$ cat config.mk
export PLATFORM = ihp-sg13g2
export DESIGN_NAME = mrv1_tw_barrier_ctl
export DESIGN_NICKNAME = d
export VERILOG_FILES = /design/src/rtl/mrv1_tw_barrier_ctl.sv
export SDC_FILE = /design/constraint.sdc
export NUM_CORES = 1
export LEC_CHECK = 0
export BUFFER_PORTS_ARGS = -buffer_cell sg13g2_buf_1
export CAP_MARGIN = 20
export CORE_MARGIN = 22
export CORE_UTILIZATION = 25
export DETAILED_ROUTE_END_ITERATION = 8
export GPL_ROUTABILITY_DRIVEN = 0
export PLACE_DENSITY = 0.41
export RECOVER_POWER = 100
export SYNTH_ARGS = -nofsm -noshare
export SYNTH_HDL_FRONTEND = slang
export SYNTH_SLANG_ARGS = --single-unit
export TNS_END_PERCENT = 50
$ cat constraint.sdc
create_clock -name clk_i -period 2.4 [get_ports clk_i]
set_input_delay 0.36 -clock clk_i [delete_from_list [all_inputs] [get_ports clk_i]]
set_output_delay 0.36 -clock clk_i [all_outputs]
set_load 0.01 [all_outputs]
$ cat src/rtl/mrv1_tw_barrier_ctl.sv
// Barrier controller for the SIMT thread-warp scheduler.
// Tracks NUM_BARRIERS_P named barriers, parks arriving warps in a stall mask
// until size_m1+1 warps have arrived, then releases all of them in one pulse.
module mrv1_tw_barrier_ctl #(
    parameter int NUM_TW_P       = 8,
    parameter int NUM_BARRIERS_P = 4
) (
    input  logic                           clk_i,
    input  logic                           rst_i,
    input  logic                           twctl_barrier_vld_i,
    input  logic [$clog2(NUM_BARRIERS_P)-1:0] twctl_barrier_id_i,
    input  logic [$clog2(NUM_TW_P)-1:0]    twctl_barrier_size_m1_i,
    input  logic [$clog2(NUM_TW_P)-1:0]    twctl_twid_i,
    output logic [NUM_TW_P-1:0]            bar_stall_mask_o,
    output logic [NUM_BARRIERS_P-1:0]      bar_busy_o,
    output logic                           release_vld_o,
    output logic [$clog2(NUM_BARRIERS_P)-1:0] release_id_o,
    output logic [NUM_TW_P-1:0]            release_wmask_o,
    output logic                           err_vld_o
);

    localparam int twid_width_lp       = $clog2(NUM_TW_P);
    localparam int barrier_id_width_lp = $clog2(NUM_BARRIERS_P);

    typedef enum logic {
        IDLE    = 1'b0,
        COLLECT = 1'b1
    } state_t;

    state_t                   state_q   [NUM_BARRIERS_P];
    state_t                   state_n   [NUM_BARRIERS_P];
    logic [twid_width_lp-1:0] cnt_q     [NUM_BARRIERS_P];
    logic [twid_width_lp-1:0] cnt_n     [NUM_BARRIERS_P];
    logic [twid_width_lp-1:0] size_q    [NUM_BARRIERS_P];
    logic [twid_width_lp-1:0] size_n    [NUM_BARRIERS_P];
    logic [NUM_TW_P-1:0]      wmask_q   [NUM_BARRIERS_P];
    logic [NUM_TW_P-1:0]      wmask_n   [NUM_BARRIERS_P];

    logic [NUM_TW_P-1:0]            warp_onehot;
    logic [NUM_TW_P-1:0]            cur_stall;
    logic [NUM_TW_P-1:0]            stall_n;
    logic [NUM_BARRIERS_P-1:0]      busy_n;
    logic                           range_err;
    logic                           dup_err;
    logic                           accept;
    logic                           rel_vld_n;
    logic [barrier_id_width_lp-1:0] rel_id_n;
    logic [NUM_TW_P-1:0]            rel_wmask_n;
    logic                           err_n;

    // Decode the arrival, classify errors and compute every barrier's next state.
    always_comb begin
        warp_onehot = NUM_TW_P'(1) << twctl_twid_i;
        cur_stall   = '0;
        for (int b = 0; b < NUM_BARRIERS_P; b++) begin
            cur_stall = cur_stall | wmask_q[b];
        end
        // Out-of-range ids only exist for non-power-of-2 configurations.
        range_err = (int'(twctl_twid_i) >= NUM_TW_P) ||
                    (int'(twctl_barrier_id_i) >= NUM_BARRIERS_P);
        dup_err   = |(cur_stall & warp_onehot);
        accept    = twctl_barrier_vld_i && !range_err && !dup_err;

        state_n     = state_q;
        cnt_n       = cnt_q;
        size_n      = size_q;
        wmask_n     = wmask_q;
        rel_vld_n   = 1'b0;
        rel_id_n    = '0;
        rel_wmask_n = '0;
        err_n       = twctl_barrier_vld_i && (range_err || dup_err);

        for (int b = 0; b < NUM_BARRIERS_P; b++) begin
            if (accept && (int'(twctl_barrier_id_i) == b)) begin
                if (state_q[b] == IDLE) begin
                    if (twctl_barrier_size_m1_i == '0) begin
                        // Single-participant barrier: release without ever parking.
                        rel_vld_n   = 1'b1;
                        rel_id_n    = twctl_barrier_id_i;
                        rel_wmask_n = warp_onehot;
                    end else begin
                        state_n[b] = COLLECT;
                        size_n[b]  = twctl_barrier_size_m1_i;
                        cnt_n[b]   = twid_width_lp'(1);
                        wmask_n[b] = warp_onehot;
                    end
                end else begin
                    // A size mismatch is flagged but counted against the latched size.
                    if (twctl_barrier_size_m1_i != size_q[b]) begin
                        err_n = 1'b1;
                    end
                    if (cnt_q[b] == size_q[b]) begin
                        rel_vld_n   = 1'b1;
                        rel_id_n    = twctl_barrier_id_i;
                        rel_wmask_n = wmask_q[b] | warp_onehot;
                        state_n[b]  = IDLE;
                        cnt_n[b]    = '0;
                        wmask_n[b]  = '0;
                    end else begin
                        cnt_n[b]   = cnt_q[b] + 1'b1;
                        wmask_n[b] = wmask_q[b] | warp_onehot;
                    end
                end
            end
        end

        stall_n = '0;
        for (int b = 0; b < NUM_BARRIERS_P; b++) begin
            stall_n   = stall_n | wmask_n[b];
            busy_n[b] = (state_n[b] == COLLECT);
        end
    end

    // Barrier state and registered outputs; reset discards parked warps silently.
    always_ff @(posedge clk_i) begin
        if (rst_i) begin
            for (int b = 0; b < NUM_BARRIERS_P; b++) begin
                state_q[b] <= IDLE;
                cnt_q[b]   <= '0;
                wmask_q[b] <= '0;
            end
            bar_stall_mask_o <= '0;
            bar_busy_o       <= '0;
            release_vld_o    <= 1'b0;
            release_id_o     <= '0;
            release_wmask_o  <= '0;
            err_vld_o        <= 1'b0;
        end else begin
            for (int b = 0; b < NUM_BARRIERS_P; b++) begin
                state_q[b] <= state_n[b];
                cnt_q[b]   <= cnt_n[b];
                wmask_q[b] <= wmask_n[b];
            end
            bar_stall_mask_o <= stall_n;
            bar_busy_o       <= busy_n;
            release_vld_o    <= rel_vld_n;
            release_id_o     <= rel_id_n;
            release_wmask_o  <= rel_wmask_n;
            err_vld_o        <= err_n;
        end
    end

    // Latched participant count; only meaningful while the slot is collecting.
    always_ff @(posedge clk_i) begin
        for (int b = 0; b < NUM_BARRIERS_P; b++) begin
            size_q[b] <= size_n[b];
        end
    end

endmodule
==> impl_metrics.json, run 1 <==
{
  "wl_um": 25200,
  "ir_worst_vdd_v": 0.00891,
  "fill_cells": 2704,
  "outcome": "finished with violations",
  "end_kind": "flip-flop",
  "viasPerCell": 6.50,
  "cts.htree.levels": 4,
  "die_x_um": 242,
  "combinationalPowerShare_pct": 9.2,
  "switching_share_pct": 18.7,
  "netlist_area_mm2": 0.00982,
  "clock.fmax_mhz": 469,
  "fin_nets": 780,
  "grt_pass1_vias": 5095,
  "drv_fanout": 1,
  "synthFlopType": "dfrbpq_1",
  "worstMarginPinSlew_ns": 0.536,
  "fin_crit_ns": 2.13,
  "top_level_ports": 35,
  "cts_tree": "built",
  "netlist_top_cells_area": "dfrbpq_1, a21oi_1, nor2_1",
  "antenna_cells": 0,
  "placed_cell_area_mm2": 0.0104,
  "yosys_warnings": 1,
  "power_frac_clock_pct": 38.6,
  "cts_sinks": 80,
  "metal2Wirelength_um": 12500,
  "rows": 52,
  "core_area_mm2": 0.0389,
  "startpoint_type": "primary input",
  "synth_area_per_cell_um2": 15.7,
  "yosysUniqueCellTypes": 42,
  "dr_wl_metal4_um": 880,
  "regToRegSetupSlack_ns": 0.37,
  "maxCapViolCount": 0,
  "hold_class": "primary input to flip-flop",
  "post-route-period-util_pct": 88.8,
  "drt-wirelength-per-cell_um": 32.9,
  "tap_cells": 0,
  "syn_inst": 627,
  "skew_ns": 0.0274,
  "violations": "max-fanout violations",
  "switchingPower_mw": 0.699,
  "cts_made_buffers": 17,
  "drcViolationCount": 0,
  "crit_type": "primary input to flip-flop",
  "fin_setup_tns_ns": 0,
  "maxSlewViolCount": 0,
  "fin_area_mm2": 0.0110,
  "powerDensity_mw_per_mm2": 338,
  "grt_use_total_pct": 5.81,
  "fp.dieH_um": 242,
  "setup_violations": 0,
  "wl_metal3_um": 11900,
  "fin_util_pct": 28.4,
  "slew_headroom_pct": 78.6,
  "p_seq_share_pct": 52.1,
  "rsz0062_at_grt": "false",
  "io_buffers": 34,
  "grt_pass1_wl_um": 37600,
  "synth_seq_cells": 80,
  "post-cts-setup-buffers": 0,
  "power_mw": 3.73,
  "root_buffer": "buf_8",
  "yosysSeqAreaShare_pct": 39.9,
  "ys_top_cells_by_count": "dfrbpq_1, a21oi_1, nor2_1, nand3_1, nand2_1",
  "ant_nets": 0,
  "multiInputGateArea_mm2": 0.00491,
  "synthDominantCellAreaShare_pct": 39.9,
  "drt_iter0_markers": 309,
  "hold_viol": 0,
  "clk_latency_ns": 0.32,
  "cp_max_fo": 7,
  "start_util_pct": 25.3,
  "die-area_mm2": 0.0586,
  "syn_to_final_growth_pct": 12.4,
  "grt_max_degree": 17,
  "timing.hold.ws_ns": 0.229,
  "hpwl_um": 20000,
  "leakagePower_nw": 1770,
  "seqCellArea_mm2": 0.00392,
  "cts_resized": 0,
  "overflow": 0,
  "clockBufferDepth": 2,
  "cts_hold_buf": 0,
  "crit_arrival_ns": 2.32,
  "antenna_found_initial": 0,
  "vias": 4984,
  "p_int_mw": 3.03,
  "synth_top_area_cell": "dfrbpq_1",
  "cts.clk_slew.worst_paths_ns": 0.03,
  "yosysMostFrequentCell": "dfrbpq_1",
  "layout-drive-gt1-share_pct": 5.74,
  "cp_data_required_time_ns": 2.59,
  "dr.pass1.iters": 5
}
==> registers in the layout, summed over array words and instances, names as in the netlist <==
signal	flops
bar_busy_o	4
wmask_q	32
err_vld_o	1
bar_stall_mask_o	8
release_vld_o	1
size_q	12
cnt_q	12
release_id_o	2
release_wmask_o	8
==> kinds of logic (layout without fill, tap and decap cells) <==
kind of cell           Yosys count  after routing  share of synthesized area, %
flip-flops                      80             80                          39.9
buffers and inverters           80            141                          8.96
AND/OR/NAND/NOR                303            303                          31.6
multiplexers                    13             13                          2.40
XOR/XNOR                        24             24                          3.55
other                            1             80                        0.0739
AO/OA/AOI/OAI                  126            126                          13.5
==> per-stage QoR <==
step	instances	worst slack, ns
floorplan	706	0.775
global placement	750	0.199
detailed placement	750	0.187
CTS	767	0.507
global route	767	0.177
finish	767	0.269
==> cell usage in the layout, fill, tap and decap left out, types with 2 or more instances in the layout <==
cell      synthesis  routed
mux2_1           13      13
tiehi             1      80
or3_1             4       4
xor2_1            3       3
inv_1            18      18
nand3_1          35      35
and4_1           11      11
nor2_2            5       3
or2_1            10      10
xnor2_1          21      21
a21oi_1          60      62
and2_1           16      16
nand3b_1          8       8
nand4_1          26      26
or2_2             2       2
a21o_1           20      20
a22oi_1          11      11
nand2_1          32      34
nor4_2           13       9
and3_1           14      14
buf_2            20       4
nand2b_1         13      13
or4_1             4       4
nor3_2            6       2
o21ai_1          18      18
buf_16            3      16
nor2_1           49      51
nor3_1           28      32
nor4_1           14      18
a221oi_1         14      14
buf_1            23     101
nor2b_1           5       6
dfrbpq_1         80      80
==> area by class of cell <==
class | instances | area share [%]
Inverter | 19 | 0.954
Tie cell | 80 | 5.26
Timing Repair Buffer | 105 | 6.97
Multi-Input combinational cell | 466 | 44.5
Clock buffer | 17 | 6.79
Sequential cell | 80 | 35.5
==> worst max-delay path: stages <==
cell	delay, ns
buf_1	0.11
buf_1	0.19
nor3_1	0.15
nor2b_1	0.13
or4_1	0.32
nor2_1	0.29
nand3_1	0.27
buf_1	0.16
a21oi_1	0.17
a21o_1	0.17
==> layer usage <==
| metal | vias to the layer above | share of wire (%) | global-route usage [%] |
|---|---|---|---|
| Metal5 | - | 0.063 | 0 |
| Metal4 | 4 | 3.5 | 0.0898 |
| Metal3 | 156 | 47 | 9.97 |
| Metal2 | 2320 | 49 | 13.5 |
| Metal1 | 2504 | - | - |
==> path summary, 6_finish.rpt <==
check | start | end | cells past startpoint
max | twctl_twid_i[2] | release_wmask_o[7]$_SDFF_PP0_ | 10
max reg2reg | wmask_q[25]$_SDFF_PP0_ | release_wmask_o[7]$_SDFF_PP0_ | 8
min reg2reg | cnt_q[2]$_SDFFE_PP0P_ | cnt_q[2]$_SDFFE_PP0P_ | 2
min | rst_i | wmask_q[19]$_SDFF_PP0_ | 2
==> power by group through the flow <==
| stage | combinational (mW) | clock (mW) | sequential [mW] |
|---|---|---|---|
| 2_1_floorplan | 0.270 | 0 | 1.94 |
| 3_3_place_gp | 0.345 | 0 | 1.96 |
| 3_5_place_dp | 0.344 | 0 | 1.96 |
| 4_1_cts | 0.346 | 1.48 | 1.94 |
| 5_1_grt | 0.380 | 1.55 | 1.95 |
| 6_report | 0.344 | 1.44 | 1.94 |
No activity file was read; power rests on OpenSTA's default activity.
==> inputs of run 2 (changes only) <==
- CORE_ASPECT_RATIO: unset -> 1.1
==> run 2 against run 1 <==
Against the previous run: the run still ends with max-fanout violations unresolved; largest cell class unchanged; sequential share of layout area hardly changed; highest routed layer unchanged; die area about the same; setup slack gained 0.028 ns; flip-flop and latch count did not move; design area hardly changed; power about the same; register-to-register slack got worse by 0.05 ns; clock power about the same; fmax up 1.3%; cell count fell by 0.52%.
==> impl_metrics.json, run 2 (synthesis gave the netlist of run 1 again) <==
{
  "outcome": "finished with violations",
  "violations": "max-fanout violations",
  "largest_reg_flops": 32,
  "grt_use_total_pct": 5.94,
  "root_buffer": "buf_8",
  "layout-drive-gt1-share_pct": 6.16,
  "r2r-start": "wmask_q[26]$_SDFF_PP0_",
  "hold_class": "primary input to flip-flop",
  "pre_cts_ws_ns": 0.132,
  "fp.dieH_um": 252,
  "cp_data_required_time_ns": 2.57,
  "overflow": 0,
  "cts_made_buffers": 17,
  "hold_viol": 0,
  "viasPerCell": 6.54,
  "path_depth": 10,
  "seqCellArea_mm2": 0.00392,
  "fill_cells": 2682,
  "io_buffers": 34,
  "ant_nets": 0,
  "post-route-period-util_pct": 87.6,
  "crit_type": "primary input to flip-flop",
  "cts_hold_buf": 0,
  "startpoint": "twctl_twid_i[2]",
  "fin_crit_ns": 2.10,
  "slowest_stage": "nor4_1",
  "worstMarginPinSlew_ns": 0.571,
  "fin_setup_tns_ns": 0,
  "multiInputGateArea_mm2": 0.00493,
  "die-area_mm2": 0.0587,
  "crit_family": "simple AND/OR/NAND/NOR gates",
  "post-cts-setup-buffers": 0,
  "top_register": "wmask_q",
  "leakagePower_nw": 1740,
  "grt_pass1_vias": 5178,
  "clk_latency_ns": 0.31,
  "drcViolationCount": 0,
  "grt_pass1_wl_um": 38300,
  "drv_fanout": 1,
  "hpwl_um": 20100,
  "rsz0062_at_grt": "false",
  "final_cell_mix": "buf_1, dfrbpq_1, tiehi",
  "cts_tree": "built",
  "drt_iter0_markers": 323,
  "final_common_cell": "buf_1",
  "clockBufferDepth": 2,
  "max_stage_delay_ns": 0.39,
  "hold_depth": 2,
  "worst_slack_ns": 0.297,
  "cts.htree.levels": 4,
  "start_util_pct": 25.5,
  "cts.clk_slew.worst_paths_ns": 0.03,
  "clock.fmax_mhz": 476,
  "worstPathCellList": "buf_1 > buf_1 > inv_2 > nor4_1 > or4_1 > nor2_1 > nand3_1 > buf_1 > a21oi_1 > a21o_1",
  "crit_arrival_ns": 2.28,
  "cts_sinks": 80,
  "maxSlewViolCount": 0,
  "maxCapViolCount": 0,
  "skew_ns": 0.00995,
  "ir_worst_vdd_v": 0.00451,
  "vias": 4989,
  "dr.pass1.iters": 4,
  "syn_to_final_growth_pct": 12.3,
  "startpoint_type": "primary input",
  "antenna_found_initial": 0,
  "reg.largest.list": "wmask_q (32), cnt_q (12), size_q (12)",
  "core_area_mm2": 0.0385,
  "grt_max_degree": 17,
  "setup_violations": 0,
  "cts_resized": 0,
  "cpMostUsedCell": "buf_1",
  "drt-wirelength-per-cell_um": 33.3,
  "die_x_um": 233,
  "end_kind": "flip-flop",
  "cp_max_fo": 8,
  "min_from": "rst_i",
  "rows": 54,
  "tap_cells": 0,
  "slew_headroom_pct": 77.2,
  "reg2regPathDepth": 8,
  "wl_um": 25400,
  "top_level_ports": 35,
  "fin_nets": 776,
  "antenna_cells": 0,
  "cp_num_buf_inv": 4,
  "powerDensity_mw_per_mm2": 338
}
## run 2: cell count changes in the layout (fill, tap and decap cells not counted), sizes merged
cell / delta
buf: -4
## run 2: per-stage QoR
stage	utilization [%]	area [um2]	hold slack, ns	total power [mW]	std cells
6_report	28.6	11000	0.310	3.73	763
5_1_grt	28.6	11000	0.307	3.87	763
4_1_cts	28.9	11100	0.293	3.77	763
3_5_place_dp	26.9	10400	0.324	2.30	746
3_3_place_gp	26.9	10400	0.322	2.30	746
2_1_floorplan	-	10400	0.293	2.21	706
## run 2: where the power goes
| group | internal [mW] | switching (mW) | total [mW] |
|---|---|---|---|
| Sequential | 1.90 | 0.0466 | 1.94 |
| Combinational | 0.134 | 0.208 | 0.343 |
| Clock | 0.997 | 0.442 | 1.44 |
| Total | 3.03 | 0.697 | 3.73 |
## run 2: final cells by class
cell class | count | share of cell area (%)
multi-input cells | 466 | 44.7
clock buffers | 17 | 6.80
inverters | 19 | 0.954
repair buffers | 101 | 6.71
flip-flops and latches | 80 | 35.5
tie cells | 80 | 5.26
## run 2: routing by layer
| layer | global-route usage, % | up-vias | wire [um] |
|---|---|---|---|
| Metal5 | 0 | - | 73 |
| Metal4 | 0.0152 | 6 | 1130 |
| Metal3 | 9.55 | 164 | 11600 |
| Metal2 | 14.8 | 2320 | 12600 |
| Metal1 | - | 2499 | - |
## run 2: path summary, 6_finish.rpt
check / to / slack (ns)
worst min-delay path: wmask_q[7]$_SDFF_PP0_ / 0.31
worst max register to register: release_wmask_o[7]$_SDFF_PP0_ / 0.32
worst min register to register: wmask_q[30]$_SDFF_PP0_ / 0.33
worst max-delay path: release_wmask_o[7]$_SDFF_PP0_ / 0.30
==> inputs of run 3 (changes only) <==
- CORE_UTILIZATION: 25 -> 50
- PLACE_DENSITY: 0.41 -> 0.71
==> run 3 against run 2 <==
Against the previous run: the run still ends with max-fanout violations unresolved; global-route usage increased by 3.1 points; fmax grew 0.58%; flip-flop and latch count is the same; critical path depth is 3 lower; core utilization increased by 29 points; design area shrank 0.21%; wire length fell by 12%; largest power group unchanged; clock skew increased by 0.0068 ns; highest routed layer unchanged; die area decreased by 42%.
==> impl_metrics.json, run 3 (synthesis gave the netlist of run 1 again) <==
{
  "outcome": "finished with violations",
  "violations": "max-fanout violations",
  "power_mw": 3.71,
  "regToRegSetupSlack_ns": 0.31,
  "cp_data_required_time_ns": 2.58,
  "drt-wirelength-per-cell_um": 29.1,
  "reg.largest.list": "wmask_q (32), cnt_q (12), size_q (12)",
  "largest_reg_flops": 32,
  "wl_um": 22300,
  "final_common_cell": "buf_1",
  "top_register": "wmask_q",
  "end_kind": "flip-flop",
  "worstMarginPinSlew_ns": 0.513,
  "fp.dieH_um": 191,
  "layout-drive-gt1-share_pct": 5.37,
  "top_level_ports": 35,
  "fin_util_pct": 57.4,
  "die_x_um": 178,
  "dr.pass1.iters": 5,
  "drcViolationCount": 0,
  "min_from": "rst_i",
  "core_area_mm2": 0.0192,
  "slew_headroom_pct": 79.5,
  "powerDensity_mw_per_mm2": 337,
  "antenna_cells": 0,
  "crit_arrival_ns": 2.27,
  "skew_ns": 0.0168,
  "hold_class": "primary input to flip-flop",
  "pre_cts_ws_ns": 0.264,
  "syn_to_final_growth_pct": 12.1,
  "grt_pass1_wl_um": 34200,
  "cts_sinks": 80,
  "crit_type": "flip-flop to flip-flop",
  "clk_latency_ns": 0.31,
  "hold_depth": 2,
  "grt_use_total_pct": 9.02,
  "maxSlewViolCount": 0,
  "fin_setup_tns_ns": 0,
  "clock.fmax_mhz": 478,
  "worst_slack_ns": 0.309,
  "cts_tree": "built",
  "hold_end": "wmask_q[19]$_SDFF_PP0_",
  "cts_hold_buf": 0,
  "start_util_pct": 51.2,
  "grt_max_degree": 17,
  "ant_nets": 0,
  "root_buffer": "buf_8",
  "final_cell_mix": "buf_1, dfrbpq_1, tiehi",
  "setup_violations": 0,
  "r2r-start": "wmask_q[1]$_SDFF_PP0_",
  "dpl.cell_count": 747,
  "timing.hold.ws_ns": 0.275,
  "fin_crit_ns": 2.09,
  "fill_cells": 1080,
  "tap_cells": 0,
  "post-route-period-util_pct": 87.1,
  "viasPerCell": 6.85,
  "cts.clk_slew.worst_paths_ns": 0.03,
  "fin_nets": 777,
  "die-area_mm2": 0.0339,
  "leakagePower_nw": 557,
  "maxCapViolCount": 0,
  "io_buffers": 34,
  "regToRegEndpoint": "cnt_q[11]$_SDFFE_PP0P_",
  "ir_worst_vdd_v": 0.00358,
  "fin_area_mm2": 0.0110,
  "cts.htree.levels": 4,
  "antenna_found_initial": 0,
  "hold_viol": 0,
  "reg2regPathDepth": 7,
  "hpwl_um": 17400,
  "fin_cells": 764,
  "vias": 5233,
  "placed_cell_area_mm2": 0.0104,
  "clockBufferDepth": 2,
  "cp_max_fo": 8,
  "startpoint_type": "flip-flop",
  "grt_pass1_vias": 4995,
  "post-cts-setup-buffers": 0,
  "drv_fanout": 1,
  "drt_iter0_markers": 363,
  "cts_resized": 0,
  "cts_made_buffers": 17,
  "rsz0062_at_grt": "false",
  "rows": 38,
  "overflow": 0
}
-- run 3: layer usage --
metal | global-route usage (%) | vias up | routed length, um
Metal1 | - | 2503 | -
Metal2 | 22.5 | 2356 | 10500
Metal3 | 13.6 | 365 | 9330
Metal4 | 1.10 | 9 | 2360
Metal5 | 0 | - | 61
-- run 3: final cells by class --
cell class / instances / area (um2) / share of cell area, %
multi-input cells: 466 / 4910 / 44.6
flip-flops and latches: 80 / 3920 / 35.6
tie cells: 80 / 581 / 5.28
inverters: 19 / 105 / 0.956
repair buffers: 102 / 740 / 6.73
clock buffers: 17 / 749 / 6.81
-- run 3: worst max-delay path: stages (launching register included) --
cell	delay, ns
dfrbpq_1	0.21
nor4_1	0.29
nor3_1	0.19
or4_1	0.31
nor3_1	0.45
and3_1	0.26
nand4_1	0.15
a21oi_1	0.10
-- run 3: worst max-delay path by stage --
stage	end	depth (start not counted)	slack [ns]	start
after floorplan	cnt_q[11]$_SDFFE_PP0P_	12	0.78	twctl_twid_i[1]
after global placement	bar_stall_mask_o[2]$_SDFF_PP0_	10	0.32	twctl_twid_i[0]
after detailed placement	bar_stall_mask_o[5]$_SDFF_PP0_	12	0.26	twctl_twid_i[0]
after CTS	bar_stall_mask_o[3]$_SDFF_PP0_	9	0.46	wmask_q[6]$_SDFF_PP0_
after global routing	cnt_q[11]$_SDFFE_PP0P_	7	0.23	wmask_q[1]$_SDFF_PP0_
final	cnt_q[11]$_SDFFE_PP0P_	7	0.31	wmask_q[1]$_SDFF_PP0_
-- run 3: where the power goes --
part / switching (mW) / internal, mW / total (mW)
Sequential: 0.0473 / 1.90 / 1.94
Combinational: 0.203 / 0.133 / 0.336
Clock: 0.428 / 0.997 / 1.43
